==> config.mk <==
export PLATFORM = ihp-sg13g2
export DESIGN_NAME = serial_xfer
export DESIGN_NICKNAME = d
export VERILOG_FILES = /design/src/rtl/serial_xfer.sv
export SDC_FILE = /design/constraint.sdc
export NUM_CORES = 1
export LEC_CHECK = 0
export BUFFER_PORTS_ARGS = -buffer_cell sg13g2_buf_2
export CAP_MARGIN = 15
export CORE_ASPECT_RATIO = 1.5
export CORE_MARGIN = 30
export CORE_UTILIZATION = 25
export CTS_CLUSTER_DIAMETER = 50
export DETAILED_ROUTE_END_ITERATION = 7
export PLACE_DENSITY = 0.44
export RECOVER_POWER = 50
export SYNTH_ARGS = -nofsm -noshare
export SYNTH_HDL_FRONTEND = slang
export SYNTH_SLANG_ARGS = --single-unit
==> constraint.sdc <==
create_clock -name clk -period 2.2 [get_ports clk]
set_input_delay 0.22 -clock clk [delete_from_list [all_inputs] [get_ports clk]]
set_output_delay 0.22 -clock clk [all_outputs]
set_load 0.05 [all_outputs]
==> src/rtl/serial_xfer.sv <==
`default_nettype none
// ============================================================================
// Module   : serial_xfer
// Brief    : One command per transaction: send 0..MAX_TX bytes to a UART TX
//            core, then collect 0..MAX_RX reply bytes from a UART RX core.
//            Optional macro SERIAL_XFER_FLUSH_EN discards stale RX bytes
//            before the TX phase.
// Revision : 1.0 - initial release
// ============================================================================
module serial_xfer #(
    parameter int MAX_TX  = 4,
    parameter int MAX_RX  = 4,
    parameter int TIMEOUT = 1000000,
    parameter int TXL_W   = $clog2(MAX_TX + 1),
    parameter int RXL_W   = $clog2(MAX_RX + 1)
) (
    input  logic                clk,
    input  logic                reset,
    input  logic                cmd_valid,
    output logic                cmd_ready,
    input  logic [TXL_W-1:0]    cmd_tx_len,
    input  logic [RXL_W-1:0]    cmd_rx_len,
    input  logic [8*MAX_TX-1:0] cmd_tx_data,
    output logic                rsp_valid,
    output logic [8*MAX_RX-1:0] rsp_rx_data,
    output logic [RXL_W-1:0]    rsp_rx_count,
    output logic                rsp_timeout,
    output logic [7:0]          tx_data,
    output logic                tx_wr_strobe,
    input  logic                tx_busy,
    input  logic [7:0]          rx_data,
    input  logic                rx_valid,
    output logic                rx_rd_strobe
);

    localparam int               TMR_W        = $clog2(TIMEOUT + 1);
    localparam logic [TMR_W-1:0] c_timer_last = TMR_W'(TIMEOUT - 1);
    localparam logic [TXL_W-1:0] c_max_tx     = TXL_W'(MAX_TX);
    localparam logic [RXL_W-1:0] c_max_rx     = RXL_W'(MAX_RX);

    typedef enum logic [2:0] {
        IDLE    = 3'd0,
        TX_WAIT = 3'd1,
        TX_GAP  = 3'd2,
        RX_WAIT = 3'd3,
        RX_ACK  = 3'd4,
`ifdef SERIAL_XFER_FLUSH_EN
        DONE    = 3'd5,
        FLUSH   = 3'd6
`else
        DONE    = 3'd5
`endif
    } state_t;

    state_t              r_state;
    logic [TXL_W-1:0]    r_tx_len;
    logic [RXL_W-1:0]    r_rx_len;
    logic [TXL_W-1:0]    r_tx_idx;
    logic [8*MAX_TX-1:0] r_tx_buf;
    logic [TMR_W-1:0]    r_timer;
    logic                r_timed_out;

    logic [TXL_W-1:0]    w_tx_len;
    logic [RXL_W-1:0]    w_rx_len;
    logic [TMR_W-1:0]    w_timer_next;

    assign w_tx_len     = (cmd_tx_len > c_max_tx) ? c_max_tx : cmd_tx_len;
    assign w_rx_len     = (cmd_rx_len > c_max_rx) ? c_max_rx : cmd_rx_len;
    assign w_timer_next = r_timer + TMR_W'(1);

    // Combinational so the port reads 1 on the very first cycle out of reset.
    assign cmd_ready = (r_state == IDLE) && !reset;

    function automatic state_t after_tx(input logic [RXL_W-1:0] rx_len);
        return (rx_len != '0) ? RX_WAIT : DONE;
    endfunction

    always_ff @(posedge clk) begin
        if (reset) begin
            r_state      <= IDLE;
            r_tx_len     <= '0;
            r_rx_len     <= '0;
            r_tx_idx     <= '0;
            r_tx_buf     <= '0;
            r_timer      <= '0;
            r_timed_out  <= 1'b0;
            rsp_valid    <= 1'b0;
            rsp_rx_data  <= '0;
            rsp_rx_count <= '0;
            rsp_timeout  <= 1'b0;
            tx_data      <= '0;
            tx_wr_strobe <= 1'b0;
            rx_rd_strobe <= 1'b0;
        end else begin
            tx_wr_strobe <= 1'b0;
            rx_rd_strobe <= 1'b0;
            rsp_valid    <= 1'b0;
            rsp_timeout  <= 1'b0;

            case (r_state)
                IDLE: begin
                    if (cmd_valid) begin
                        r_tx_len     <= w_tx_len;
                        r_rx_len     <= w_rx_len;
                        r_tx_buf     <= cmd_tx_data;
                        r_tx_idx     <= '0;
                        rsp_rx_data  <= '0;
                        rsp_rx_count <= '0;
                        r_timer      <= '0;
                        r_timed_out  <= 1'b0;
`ifdef SERIAL_XFER_FLUSH_EN
                        r_state      <= FLUSH;
`else
                        r_state      <= (w_tx_len != '0) ? TX_WAIT : after_tx(w_rx_len);
`endif
                    end
                end

`ifdef SERIAL_XFER_FLUSH_EN
                // A strobe cycle is always followed by one ignored cycle so the
                // RX core has time to drop or refresh rx_valid.
                FLUSH: begin
                    if (!rx_rd_strobe) begin
                        if (rx_valid) begin
                            rx_rd_strobe <= 1'b1;
                        end else begin
                            r_state <= (r_tx_len != '0) ? TX_WAIT : after_tx(r_rx_len);
                        end
                    end
                end
`endif

                TX_WAIT: begin
                    if (!tx_busy) begin
                        tx_data      <= r_tx_buf[7:0];
                        r_tx_buf     <= r_tx_buf >> 8;
                        tx_wr_strobe <= 1'b1;
                        r_tx_idx     <= r_tx_idx + TXL_W'(1);
                        r_state      <= TX_GAP;
                    end
                end

                TX_GAP: begin
                    r_state <= (r_tx_idx < r_tx_len) ? TX_WAIT : after_tx(r_rx_len);
                end

                RX_WAIT: begin
                    if (rx_valid) begin
                        for (int i = 0; i < MAX_RX; i++) begin
                            if (rsp_rx_count == RXL_W'(i)) begin
                                rsp_rx_data[8*i +: 8] <= rx_data;
                            end
                        end
                        rsp_rx_count <= rsp_rx_count + RXL_W'(1);
                        rx_rd_strobe <= 1'b1;
                        r_timer      <= '0;
                        r_state      <= RX_ACK;
                    end else if (w_timer_next >= c_timer_last) begin
                        // Expiring one count early lands the registered
                        // rsp_valid TIMEOUT cycles after the last strobe.
                        r_timed_out <= 1'b1;
                        r_state     <= DONE;
                    end else begin
                        r_timer <= w_timer_next;
                    end
                end

                RX_ACK: begin
                    r_timer <= w_timer_next;
                    r_state <= (rsp_rx_count < r_rx_len) ? RX_WAIT : DONE;
                end

                DONE: begin
                    rsp_valid   <= 1'b1;
                    rsp_timeout <= r_timed_out;
                    r_state     <= IDLE;
                end

                default: begin
                    r_state <= IDLE;
                end
            endcase
        end
    end

endmodule
`default_nettype wire
==> ihp-sg13g2_excerpts/config.mk <==
# From ihp-sg13g2/config.mk (excerpt)
# A value set with ?= is a default, which the design's own settings replace.
export DONT_USE_CELLS += \
sg13g2_lgcp_1 \
sg13g2_sighold \
sg13g2_slgcp_1 \
sg13g2_dfrbp_2
export IO_PLACER_V ?= Metal2
export IO_PLACER_H ?= Metal3
export MIN_ROUTING_LAYER    ?= Metal2
export MAX_ROUTING_LAYER    ?= Metal5
==> ihp-sg13g2_excerpts/tech.lef <==
# From ihp-sg13g2/lef/sg13g2_tech.lef (excerpt)
LAYER Metal2
  TYPE ROUTING ;
  DIRECTION VERTICAL ;
  PITCH 0.48 ;
  WIDTH 0.20 ;
END Metal2
LAYER Metal3
  TYPE ROUTING ;
  DIRECTION HORIZONTAL ;
  PITCH 0.42 ;
  WIDTH 0.20 ;
END Metal3
LAYER Metal4
  TYPE ROUTING ;
  DIRECTION VERTICAL ;
  PITCH 0.48 ;
  WIDTH 0.20 ;
END Metal4
LAYER Metal5
  TYPE ROUTING ;
  DIRECTION HORIZONTAL ;
  PITCH 0.42 ;
  WIDTH 0.20 ;
END Metal5
# From ihp-sg13g2/lef/sg13g2_stdcell.lef (excerpt)
SITE CoreSite
  CLASS CORE ;
  SIZE 0.48 BY 3.78 ;
END CoreSite
==> ihp-sg13g2_excerpts/setRC.tcl <==
# From ihp-sg13g2/setRC.tcl (excerpt)
# Resistance in kohm and capacitance in pF, per um of wire. Final timing uses extracted values instead.
set_layer_rc -layer Metal2 -resistance 2.53519E-03 -capacitance 1.69121E-04
set_layer_rc -layer Metal3 -resistance 1.54329E-03 -capacitance 1.82832E-04
set_layer_rc -layer Metal4 -resistance 6.31424E-04 -capacitance 1.66454E-04
set_layer_rc -layer Metal5 -resistance 6.84051E-04 -capacitance 8.57431E-05
set_wire_rc -signal -resistance 2.07259E-03 -capacitance 1.73072E-04
set_wire_rc -clock -resistance 2.48603E-03 -capacitance 1.44812E-04
==> ihp-sg13g2_excerpts/cells.lib <==
/* Parts of the Liberty data used for synthesis and timing (excerpt, values as in the source).
   Cells: for some kinds of gate, the type with the most instances after synthesis of run 1. It also
   covers part of the worst setup path after layout of run 1. Delay tables are given for some arcs
   of that path, cut to the rows and columns near its slews and loads. Of an arc's conditions, only
   those that set its delay on the path are kept. Further tables are examples, with their first few
   index points only. Other cells, attributes and tables are omitted. */
/* ihp-sg13g2/lib/sg13g2_stdcell_typ_1p20V_25C.lib */
library (sg13g2_stdcell_typ_1p20V_25C) {
  delay_model : table_lookup;
  capacitive_load_unit (1,pf);
  leakage_power_unit : "1pW";
  time_unit : "1ns";
  voltage_unit : "1V";
  nom_temperature : 25;
  nom_voltage : 1.2;
  operating_conditions (sg13g2_stdcell_typ_1p20V_25C) {
    process : 1;
    temperature : 25;
    voltage : 1.2;
  }
  power_lut_template (POWER_7x7ds1) {
    variable_1 : input_transition_time;
    variable_2 : total_output_net_capacitance;
  }
  lu_table_template (TIMING_DELAY_7x7ds1) {
    variable_1 : input_net_transition;
    variable_2 : total_output_net_capacitance;
  }
  power_lut_template (passive_POWER_7x1ds1) {
    variable_1 : input_transition_time;
  }
  cell (sg13g2_a21oi_1) {
    area : 9.072;
    cell_leakage_power : 114.477;
    pin (Y) {
      direction : "output";
      function : "!((A1*A2)+B1)";
      internal_power () {
        related_pin : "B1";
        rise_power (POWER_7x7ds1) {
          index_1 ("0.0186, 0.0966");
          index_2 ("0.001, 0.0234");
          values ( \
            "0.00220478, 0.00264468", \
            "0.00214634, 0.00240001" \
          );
        }
      }
    }
    pin (A1) {
      direction : "input";
      capacitance : 0.00301392;
    }
    pin (A2) {
      direction : "input";
      capacitance : 0.00304949;
    }
    pin (B1) {
      direction : "input";
      capacitance : 0.00287829;
    }
  }
  cell (sg13g2_a21oi_2) {
    area : 14.5152;
    pin (Y) {
      direction : "output";
      function : "!((A1*A2)+B1)";
      timing () {
        related_pin : "B1";
        timing_sense : negative_unate;
        timing_type : combinational;
        when : "(A1 * !A2)";
        cell_fall (TIMING_DELAY_7x7ds1) {
          index_1 ("0.174, 0.3294");
          index_2 ("0.001, 0.0468");
          values ( \
            "0.0497939, 0.154382", \
            "0.0622819, 0.205823" \
          );
        }
      }
    }
    pin (A1) {
      direction : "input";
      capacitance : 0.00581304;
    }
    pin (A2) {
      direction : "input";
      capacitance : 0.00608028;
    }
    pin (B1) {
      direction : "input";
      capacitance : 0.00564011;
    }
  }
  cell (sg13g2_and2_1) {
    area : 9.072;
    cell_leakage_power : 137.61;
    pin (X) {
      direction : "output";
      function : "(A*B)";
      timing () {
        related_pin : "B";
        timing_sense : positive_unate;
        timing_type : combinational;
        cell_fall (TIMING_DELAY_7x7ds1) {
          index_1 ("0.0186, 0.0966");
          index_2 ("0.001, 0.0234");
          values ( \
            "0.0614448, 0.117965", \
            "0.0973659, 0.155017" \
          );
        }
      }
    }
    pin (A) {
      direction : "input";
      capacitance : 0.00254256;
    }
    pin (B) {
      direction : "input";
      capacitance : 0.00253612;
    }
  }
  cell (sg13g2_dfrbpq_1) {
    area : 48.9888;
    cell_leakage_power : 510.516;
    pin (Q) {
      direction : "output";
      function : "IQ";
      timing () {
        related_pin : "CLK";
        timing_sense : non_unate;
        timing_type : rising_edge;
        cell_fall (TIMING_DELAY_7x7ds1) {
          index_1 ("0.0186, 0.0966, 0.174");
          index_2 ("0.0234, 0.039");
          values ( \
            "0.209118, 0.243731", \
            "0.246853, 0.281603", \
            "0.272107, 0.306819" \
          );
        }
      }
    }
    pin (CLK) {
      direction : "input";
      capacitance : 0.00276968;
      internal_power () {
        rise_power (passive_POWER_7x1ds1) {
          index_1 ("0.0186, 0.0966");
          values ( \
            "0.0110468, 0.0106605" \
          );
        }
      }
    }
    pin (D) {
      direction : "input";
      capacitance : 0.00141962;
    }
    pin (RESET_B) {
      direction : "input";
      capacitance : 0.00508666;
    }
    ff (IQ,IQN) {
      clear : "RESET_B'";
      clocked_on : "CLK";
      next_state : "D";
    }
  }
  cell (sg13g2_mux2_1) {
    area : 18.144;
    pin (X) {
      direction : "output";
      function : "(!S*A0)+(S*A1)";
      timing () {
        related_pin : "S";
        timing_sense : negative_unate;
        timing_type : combinational;
        when : "(A0 * !A1)";
        cell_fall (TIMING_DELAY_7x7ds1) {
          index_1 ("0.0966, 0.174, 0.3294");
          index_2 ("0.001, 0.0234, 0.039");
          values ( \
            "0.171992, 0.237997, 0.274246", \
            "0.193266, 0.259153, 0.295551", \
            "0.223782, 0.289763, 0.326061" \
          );
        }
      }
    }
    pin (A0) {
      direction : "input";
      capacitance : 0.00278055;
    }
    pin (A1) {
      direction : "input";
      capacitance : 0.00288461;
    }
    pin (S) {
      direction : "input";
      capacitance : 0.00505031;
    }
  }
  cell (sg13g2_nand2_1) {
    area : 7.2576;
    cell_leakage_power : 81.2456;
    pin (Y) {
      direction : "output";
      function : "!(A*B)";
    }
    pin (A) {
      direction : "input";
      capacitance : 0.00288593;
    }
    pin (B) {
      direction : "input";
      capacitance : 0.00297812;
    }
  }
  cell (sg13g2_o21ai_1) {
    area : 9.072;
    cell_leakage_power : 126.64;
    pin (Y) {
      direction : "output";
      function : "!((A1+A2)*B1)";
    }
    pin (A1) {
      direction : "input";
      capacitance : 0.00337155;
    }
    pin (A2) {
      direction : "input";
      capacitance : 0.0033406;
    }
    pin (B1) {
      direction : "input";
      capacitance : 0.00320963;
    }
  }
}
# Cells and area after synthesis of run 1, for the excerpt's cell types
# synth_cell_usage
lib_cell	n	area_um2
dfrbpq_1	112	5486.7
nand2_1	77	558.8
a21oi_1	70	635.0
and2_1	43	390.1
o21ai_1	41	372.0
mux2_1	26	471.7
a21oi_2	3	43.5
other types (29)	257	2566.0
all cells	629	10524.0

# Slew, load and delay along the final worst setup path of run 1
# Extracted parasitics: loads include the wires, and delays are computed at the effective capacitance, not at the whole load.
# layout_launch
path_type	register -> register
launch_clock_arrival_ns	0.3004
# layout_arcs
lib_cell	pins	edges	input_wire_delay_ns	in_slew_ns	output_load_pF	arc_delay_ns	out_arrival_ns
dfrbpq_1	CLK->Q	rise->fall	0.0000	0.0307	0.0343	0.2388	0.5392
nor3_1	C->Y	fall->rise	0.0009	0.1106	0.0220	0.2779	0.8180
and2_1	B->X	rise->rise	0.0004	0.3050	0.0436	0.2773	1.0957
a21oi_2	B1->Y	rise->fall	0.0003	0.1840	0.0405	0.1423	1.2383
a21oi_2	B1->Y	fall->rise	0.0007	0.1471	0.0683	0.2966	1.5356
mux2_1	S->X	rise->fall	0.0017	0.3038	0.0032	0.2252	1.7626
and2_1	B->X	fall->fall	0.0000	0.0367	0.0025	0.0735	1.8361
# layout_capture
t_arrival_ns	1.8361
t_required_ns	2.3913
slack_ns	0.5552

==> results of run 1 <==
## layout by cell type, fill, tap and decap left out, types with 4 or more instances in the layout
cell	netlist	final
a21oi_1	70	70
nor2_2	5	5
or3_1	4	4
dfrbpq_1	112	112
buf_2	9	51
nand2b_1	14	14
nand3_1	22	22
o21ai_1	41	41
nor2b_1	15	15
mux2_1	26	26
nand2_1	77	77
and2_1	43	43
a22oi_1	36	36
buf_1	31	95
nand3b_1	9	9
nor3_1	11	13
nor2_1	31	31
or2_1	7	7
buf_16	0	16
inv_1	14	14
a221oi_1	6	6
a21o_1	10	10
tiehi	1	112
nand4_1	6	6
## routing by layer
layer | vias to the layer above | GRT usage [%]
Metal5 | - | 0
Metal4 | 0 | 0
Metal3 | 15 | 7.36
Metal2 | 2047 | 10.9
Metal1 | 2605 | -
## cell type report
type	count	area [um2]	share of cell area, %
timing repair buffer	146	1150	9.08
inverter	15	83.5	0.658
multi-input combinational	451	4410	34.7
tie	112	813	6.40
sequential	112	5490	43.2
clock buffer	17	749	5.90
## kinds of logic (layout without fill, tap and decap cells)
logic type / count (synthesis) / in the layout / synth area share, %
simple gates: 256 / 256 / 21.5
compound gates: 166 / 166 / 15.7
flops: 112 / 112 / 52.1
buf+inv: 65 / 178 / 5.69
mux: 26 / 26 / 4.48
xor+xnor: 3 / 3 / 0.414
other cells: 1 / 112 / 0.0690
## power by group
group	switching (mW)	internal, mW
combinational	0.259	0.145
sequential	0.0296	2.85
clock	0.583	1.09
## final timing paths
path                             from                           to  slack [ns]  cells past startpoint
min reg2reg  r_tx_len[0]$_SDFFE_PP0P_     r_tx_len[0]$_SDFFE_PP0P_        0.29                      2
max reg2reg   r_state[2]$_SDFFE_PP0P_  rsp_rx_data[3]$_SDFFE_PP0P_        0.56                      6
min                    cmd_tx_data[9]     r_tx_buf[9]$_SDFFE_PP0P_        0.09                      3
max           r_state[2]$_SDFFE_PP0P_  rsp_rx_data[3]$_SDFFE_PP0P_        0.56                      6
## metrics by stage
step | power (mW) | hold slack (ns) | instances | setup WS, ns
global placement | 3.32 | 0.286 | 836 | 0.616
CTS | 5.03 | 0.0538 | 853 | 0.639
finish | 4.96 | 0.0871 | 853 | 0.555
floorplan | 3.21 | 0.256 | 740 | 1.01
global route | 5.14 | 0.0405 | 853 | 0.380
detailed placement | 3.32 | 0.290 | 836 | 0.644
## flip-flops by register name, summed over array words and instances (netlist names)
name,flops
r_state,3
r_timed_out,1
r_timer,20
rsp_valid,1
rsp_rx_data,32
r_tx_buf,32
tx_wr_strobe,1
rsp_timeout,1
tx_data,8
rx_rd_strobe,1
rsp_rx_count,3
r_tx_len,3
r_rx_len,3
r_tx_idx,3
## worst max-delay path: cells and delay by family, from the launching register on
| kind | cells | cell delay (ns) |
|---|---|---|
| and+or+nand+nor | 3 | 0.63 |
| AOI/OAI and AO/OA | 2 | 0.44 |
| DFF | 1 | 0.24 |
| muxes | 1 | 0.23 |
==> results.sh, run 1 <==
export IMPL_tapCellCount=0
export IMPL_syn_area_per_cell_um2=16.7
export IMPL_synth_ff_type="dfrbpq_1"
export IMPL_wl_metal4_um=131
export IMPL_final_setup_tns_ns=0
export IMPL_worstPathArrival_ns=1.84
export IMPL_layout_drive_gt1_share_pct=9.38
export IMPL_worstMarginPinSlew_ns=0.639
export IMPL_end_kind="flip-flop"
export IMPL_status="complete, but fails checks"
export IMPL_grt_setup_unrepaired="no"
export IMPL_worstSetupPathType="flip-flop to flip-flop"
export IMPL_yosysWarnings=1
export IMPL_synth_area_leader_cell="dfrbpq_1"
export IMPL_gp_congestion=0.511
export IMPL_finalWorstPathRequiredPeriod_ns=1.64
export IMPL_clk_latency_ns=0.31
export IMPL_ioPinCount=99
export IMPL_core_rowCount=66
export IMPL_crit_chain="nor3_1 > and2_1 > a21oi_2 > a21oi_2 > mux2_1 > and2_1"
export IMPL_post_cts_repair_setup_buffers=0
export IMPL_nets=906
export IMPL_post_route_period_util_pct=74.8
export IMPL_place_hpwl_um=18800
export IMPL_yosysTopAreaCellShare_pct=52.1
export IMPL_syn_to_final_growth_pct=20.6
export IMPL_fmax_mhz=608
export IMPL_yosysSeqAreaShare_pct=52.1
export IMPL_wirelength_um=23400
export IMPL_routed_via_density=5.47
export IMPL_synth_seq_cells=112
export IMPL_hold_viol=0
export IMPL_top_layer="Metal4"
export IMPL_required_ns=2.39
export IMPL_die_y_um=311
export IMPL_vias=4667
export IMPL_relSlewSlack_pct=74.5
export IMPL_n_fill_cell=2867
export IMPL_initial_core_util_pct=25.3
export IMPL_core_mm2=0.0417
export IMPL_cts_buffers=17
export IMPL_htreeDepth=4
export IMPL_fp_dieW_um=228
export IMPL_io_buffers=98
export IMPL_synth_most_common_cell="dfrbpq_1"
export IMPL_drv_slew=0
export IMPL_cts_resized=0
export IMPL_clock_sinks=112
export IMPL_cts_root_buf="buf_8"
export IMPL_violations="fanout limit"
export IMPL_critPathLaunchType="flip-flop"
export IMPL_cts_tree="done"
export IMPL_grt_pass1_wl_um=35200
export IMPL_synth_area_leaders="dfrbpq_1 52%, a21oi_1 6.0%, nand2_1 5.3%"
export IMPL_firstDrtPassIters=6
export IMPL_ctsHoldBuffers=0
export IMPL_wl_per_cell_um=27.4
export IMPL_design_area_mm2=0.0127
export IMPL_antenna_found_initial=0
export IMPL_power_leakage_nw=1840
export IMPL_grt_overflow=0
export IMPL_syn_area_mm2=0.0105
export IMPL_drv_cap=0
export IMPL_critPathMaxStageDelay_ns=0.30
export IMPL_dieArea_mm2=0.0708
export IMPL_hold_path_class="primary input to flip-flop"
export IMPL_fin_worst_skew_ns=0.0115
export IMPL_cp_max_fo=8
export IMPL_ant_nets=0
export IMPL_syn_inst=629
export IMPL_synthTopCellsByCount="112 x dfrbpq_1, 77 x nand2_1, 70 x a21oi_1, 43 x and2_1, 41 x o21ai_1"
export IMPL_grt_use_total_pct=4.48
export IMPL_drc_errors=0
export IMPL_critPathSlowestCell="a21oi_2"
export IMPL_wl_metal3_um=10600
export IMPL_cts_buffer_depth=2
export IMPL_p_per_area_mw_per_mm2=391
export IMPL_ys_types=36
export IMPL_peakVddDrop_mv=5.69
export IMPL_first_global_vias=5022
export IMPL_routedLengthmetal2_um=12700
export IMPL_first_iter_violations=162
export IMPL_diodes=0
export IMPL_fanout_violations=1
export IMPL_placed_area_mm2=0.0121
export IMPL_setup_viol=0
export IMPL_fin_util_pct=30.5
export IMPL_path_clk_slew_ns=0.03
export IMPL_grt_max_degree=17
No activity file was read; power rests on OpenSTA's default activity.
==> run 2: changes to the inputs <==
Settings changed: PLACE_DENSITY 0.44 to 0.45.
Clock period 2.2 ns to 1.35 ns, I/O delays scaled along.
==> run 2 against run 1 <==
Net effect: the run still ends with fanout limit unresolved; core utilization increased by 2.7 points; design area rose by 9.0%; non-clock buffer count up 88; global-route usage is 0.25 points higher; power is 66% higher; clock power is 63% higher; fmax increased by 31%; hold slack worse by 0.073 ns; wire length rose by 3.8%.
==> results.sh, run 2 (synthesized netlist as in run 1, its figures left out) <==
export IMPL_grt_pass1_wl_um=37300
export IMPL_n_fill_cell=2787
export IMPL_top_layer="Metal4"
export IMPL_final_cell_mix="128 x buf_1, 112 x tiehi, 106 x dfrbpq_1, 77 x nand2_1, 69 x a21oi_1"
export IMPL_fmax_mhz=798
export IMPL_cts_tree="done"
export IMPL_worstMarginPinSlew_ns=0.256
export IMPL_ant_nets=0
export IMPL_core_rowCount=66
export IMPL_first_global_vias=5492
export IMPL_first_iter_violations=172
export IMPL_cts_root_buf="buf_8"
export IMPL_placed_cells=884
export IMPL_dieArea_mm2=0.0708
export IMPL_layout_cells_non_filler=941
export IMPL_cts_buffers=17
export IMPL_drv_slew=0
export IMPL_end_kind="flip-flop"
export IMPL_cp_max_fo=6
export IMPL_grt_use_total_pct=4.73
export IMPL_final_setup_tns_ns=0
export IMPL_nets=994
export IMPL_required_ns=1.54
export IMPL_power_mw=8.25
export IMPL_grt_max_degree=17
export IMPL_io_buffers=98
export IMPL_drv_cap=0
export IMPL_firstDrtPassIters=4
export IMPL_fin_util_pct=33.2
export IMPL_initial_core_util_pct=25.3
export IMPL_die_y_um=311
export IMPL_peakVddDrop_mv=10.0
export IMPL_critPathLaunchType="flip-flop"
export IMPL_hold_viol=0
export IMPL_gp_congestion=0.518
export IMPL_ioPinCount=99
export IMPL_wl_per_cell_um=25.8
export IMPL_routed_via_density=5.36
export IMPL_worstSetupPathType="flip-flop to flip-flop"
export IMPL_post_route_period_util_pct=92.9
export IMPL_grt_setup_unrepaired="yes"
export IMPL_worstPathArrival_ns=1.44
export IMPL_tapCellCount=0
export IMPL_setup_viol=0
export IMPL_fin_worst_skew_ns=0.00895
export IMPL_wl_metal4_um=520
export IMPL_status="complete, but fails checks"
export IMPL_power_leakage_nw=1800
export IMPL_clk_latency_ns=0.31
export IMPL_final_common_cell="buf_1"
export IMPL_htreeDepth=4
export IMPL_relSlewSlack_pct=89.8
export IMPL_core_mm2=0.0417
export IMPL_syn_to_final_growth_pct=31.4
export IMPL_antenna_found_initial=0
export IMPL_routedLengthmetal2_um=13200
export IMPL_grt_overflow=0
export IMPL_p_per_area_mw_per_mm2=596
export IMPL_wirelength_um=24300
export IMPL_violations="fanout limit"
export IMPL_vias=5045
export IMPL_layout_drive_gt1_share_pct=12.5
export IMPL_fp_dieW_um=228
export IMPL_top_regs="r_tx_buf (32), rsp_rx_data (32), r_timer (20)"
export IMPL_path_clk_slew_ns=0.03
export IMPL_drc_errors=0
export IMPL_clock_sinks=112
export IMPL_place_hpwl_um=19300
export IMPL_wl_metal3_um=10600
export IMPL_cts_buffer_depth=2
export IMPL_hold_path_class="primary input to flip-flop"
export IMPL_diodes=0
export IMPL_fanout_violations=1
export IMPL_finalWorstPathRequiredPeriod_ns=1.25
-- run 2: cell types whose count changed in the layout (fill, tap and decap cells not counted), sizes merged --
cell and delta:
buf +57, dlygate4sd3 +31
-- run 2: through the flow --
stage                     worst slack, ns  hold WS, ns  instance area [um2]
final                              0.0962       0.0143                13800
after global routing              -0.0355     0.000175                13800
after CTS                         0.00299     0.000277                13800
after detailed placement          0.00767        0.289                12600
after global placement            0.00421        0.284                12600
after floorplan                     0.156        0.241                11300
-- run 2: path summary, 6_finish.rpt --
| check | from | to | slack, ns | cells after the start |
|---|---|---|---|---|
| worst min-delay path | cmd_tx_data[13] | r_tx_buf[13]$_SDFFE_PP0P_ | 0.01 | 3 |
| worst max-delay path | r_timer[16]$_SDFFE_PP0P_ | r_timer[15]$_SDFFE_PP0P_ | 0.1 | 7 |
| worst max register to register | r_timer[16]$_SDFFE_PP0P_ | r_timer[15]$_SDFFE_PP0P_ | 0.1 | 7 |
| worst min register to register | tx_data[1]$_SDFFE_PP0P_ | tx_data[1]$_SDFFE_PP0P_ | 0.29 | 2 |
-- run 2: power by group --
part / internal [mW] / switching [mW] / total, mW
clock: 1.78 / 0.953 / 2.73
sequential: 4.65 / 0.0486 / 4.69
combinational: 0.373 / 0.455 / 0.827
-- run 2: what timing repair did --
action | in CTS | in global routing
resized for setup | 1 | 13
endpoints found under the hold margin | 29 | 2
hold buffers | 29 | 2
pin swaps | 0 | 11
setup buffers | 0 | 10
setup endpoints to repair | 2 | 20
-- run 2: metal layers --
layer / vias to the layer above / GRT usage (%)
Metal5: - / 0
Metal4: 0 / 0
Metal3: 68 / 7.54
Metal2: 2203 / 11.8
Metal1: 2774 / -
-- run 2: area by class of cell --
type	instances	area, um2	share of cell area (%)
clock buffer	17	749	5.42
sequential	112	5500	39.7
tie	112	813	5.88
inverter	15	83.5	0.603
multi-input combinational	451	4440	32.1
timing repair buffer	234	2250	16.2
-- run 2: critical path, stage by stage (launching register included) --
cell,delay (ns)
dfrbpq_1,0.23
nand4_1,0.21
or2_1,0.17
a221oi_1,0.13
o21ai_1,0.08
buf_2,0.10
and2_2,0.11
a21o_1,0.11
==> run 3: changes to the inputs <==
Settings changed: CELL_PAD_IN_SITES_DETAIL_PLACEMENT set to 0, CELL_PAD_IN_SITES_GLOBAL_PLACEMENT set to 2, PLACE_DENSITY 0.45 to 0.62, SLEW_MARGIN set to 0.
==> run 3 against run 2 <==
Net effect: the flow still finishes with violations (fanout limit); critical path depth is the same; sequential share of layout area is essentially flat; clock-buffer cell count unchanged; die area stayed put; cell count grew 0.11%; core utilization fell by 0.078 points; sequential power barely moved; design area shrank 0.24%; setup slack worse by 0.0085 ns; sequential cell count unchanged; hold slack better by 0.0033 ns; global-route usage decreased by 0.10 points; critical path type unchanged; largest power group unchanged; highest routed layer unchanged.
==> results.sh, run 3 (synthesized netlist as in run 1, its figures left out) <==
export IMPL_status="complete, but fails checks"
export IMPL_violations="fanout limit"
export IMPL_cts_root_buf="buf_8"
export IMPL_p_per_area_mw_per_mm2=596
export IMPL_worstSetupPathType="flip-flop to flip-flop"
export IMPL_die_y_um=311
export IMPL_relSlewSlack_pct=89.1
export IMPL_first_iter_violations=206
export IMPL_post_route_period_util_pct=93.5
export IMPL_design_area_mm2=0.0138
export IMPL_drc_errors=0
export IMPL_fin_worst_skew_ns=0.00838
export IMPL_worstMarginPinSlew_ns=0.275
export IMPL_drv_cap=0
export IMPL_htreeDepth=4
export IMPL_syn_to_final_growth_pct=31.1
export IMPL_power_leakage_nw=1800
export IMPL_end_kind="flip-flop"
export IMPL_placed_area_mm2=0.0125
export IMPL_grt_max_degree=17
export IMPL_final_common_cell="buf_1"
export IMPL_grt_use_total_pct=4.63
export IMPL_grt_setup_unrepaired="yes"
export IMPL_ant_nets=0
export IMPL_wl_per_cell_um=25.6
export IMPL_cts_tree="done"
export IMPL_ioPinCount=99
export IMPL_clk_latency_ns=0.31
export IMPL_layout_drive_gt1_share_pct=12.2
export IMPL_initial_core_util_pct=25.3
export IMPL_io_buffers=98
export IMPL_fp_dieW_um=228
export IMPL_nets=995
export IMPL_hold_viol=0
export IMPL_grt_overflow=0
export IMPL_r2r_cells=7
export IMPL_drv_slew=0
export IMPL_final_cell_mix="125 x buf_1, 112 x tiehi, 110 x dfrbpq_1, 77 x nand2_1"
export IMPL_antenna_found_initial=0
export IMPL_cts_buffers=17
export IMPL_required_ns=1.54
export IMPL_fanout_violations=1
export IMPL_setup_viol=0
export IMPL_critPathLaunchType="flip-flop"
export IMPL_diodes=0
export IMPL_core_mm2=0.0417
export IMPL_gp_congestion=0.518
export IMPL_worstPathArrival_ns=1.45
export IMPL_wirelength_um=24200
export IMPL_tapCellCount=0
export IMPL_grt_pass1_wl_um=36600
export IMPL_routed_via_density=5.31
export IMPL_finalWorstPathRequiredPeriod_ns=1.26
export IMPL_first_global_vias=5330
export IMPL_dieArea_mm2=0.0708
export IMPL_cts_buffer_depth=2
export IMPL_place_hpwl_um=19500
export IMPL_core_rowCount=66
export IMPL_hold_path_class="primary input to flip-flop"
export IMPL_path_clk_slew_ns=0.03
export IMPL_vias=5003
export IMPL_hold_ws_ns=0.0175
export IMPL_firstDrtPassIters=6
export IMPL_final_setup_tns_ns=0
export IMPL_cp_max_fo=8
export IMPL_clock_sinks=112
export IMPL_holdPathStages=3
export IMPL_top_regs="r_tx_buf (32), rsp_rx_data (32), r_timer (20)"
export IMPL_fmax_mhz=792
export IMPL_peakVddDrop_mv=11.5
-- run 3: cell count changes in the layout (fill, tap and decap cells not counted), sizes merged --
cell  delta
buf      +1
-- run 3: worst max-delay path, stage by stage (launching register included) --
cell      delay [ns]
dfrbpq_1        0.25
inv_2           0.06
nor3_2          0.18
buf_2           0.18
a21oi_2         0.07
buf_2           0.16
mux2_1          0.16
and2_1          0.09
-- run 3: layout make-up --
type | count | area, um2
Fill cell | 2805 | 27900
Sequential cell | 112 | 5490
Multi-Input combinational cell | 451 | 4440
Timing Repair Buffer | 235 | 2220
Tie cell | 112 | 813
Clock buffer | 17 | 749
Inverter | 15 | 83.5
-- run 3: where the power goes --
| group | switching, mW | internal (mW) | total, mW |
|---|---|---|---|
| Combinational | 0.448 | 0.342 | 0.790 |
| Clock | 0.971 | 1.78 | 2.75 |
| Sequential | 0.0473 | 4.64 | 4.69 |
-- run 3: through the flow --
step	util, %	setup WS [ns]	cells	power, mW
5_1_grt	33.1	-0.0277	942	8.55
3_3_place_gp	30.0	-0.00119	888	5.48
4_1_cts	33.0	0.0176	933	8.33
3_5_place_dp	30.0	-0.0220	888	5.48
6_report	33.1	0.0877	942	8.23
2_1_floorplan	-	0.156	740	5.23
-- run 3: metal layers --
metal   GRT usage [%]  wire length, um
Metal5              0                0
Metal4              0              346
Metal3           7.77            11000
Metal2           11.0            12800
-- run 3: timing repair --
item / in CTS / in global routing
hold buffers: 27 / 4
pin swaps: 2 / 7
setup buffers: 1 / 5
endpoints found under the setup margin: 8 / 58
gates resized for setup: 2 / 11
endpoints found under the hold margin: 27 / 4
-- run 3: worst paths after layout --
check	end	startpoint	slack [ns]
max	rsp_rx_data[7]$_SDFFE_PP0P_	r_state[1]$_SDFFE_PP0P_	0.09
min	r_tx_buf[15]$_SDFFE_PP0P_	cmd_tx_data[15]	0.02
max reg2reg	rsp_rx_data[7]$_SDFFE_PP0P_	r_state[1]$_SDFFE_PP0P_	0.09
min reg2reg	tx_data[0]$_SDFFE_PP0P_	r_tx_buf[0]$_SDFFE_PP0P_	0.29
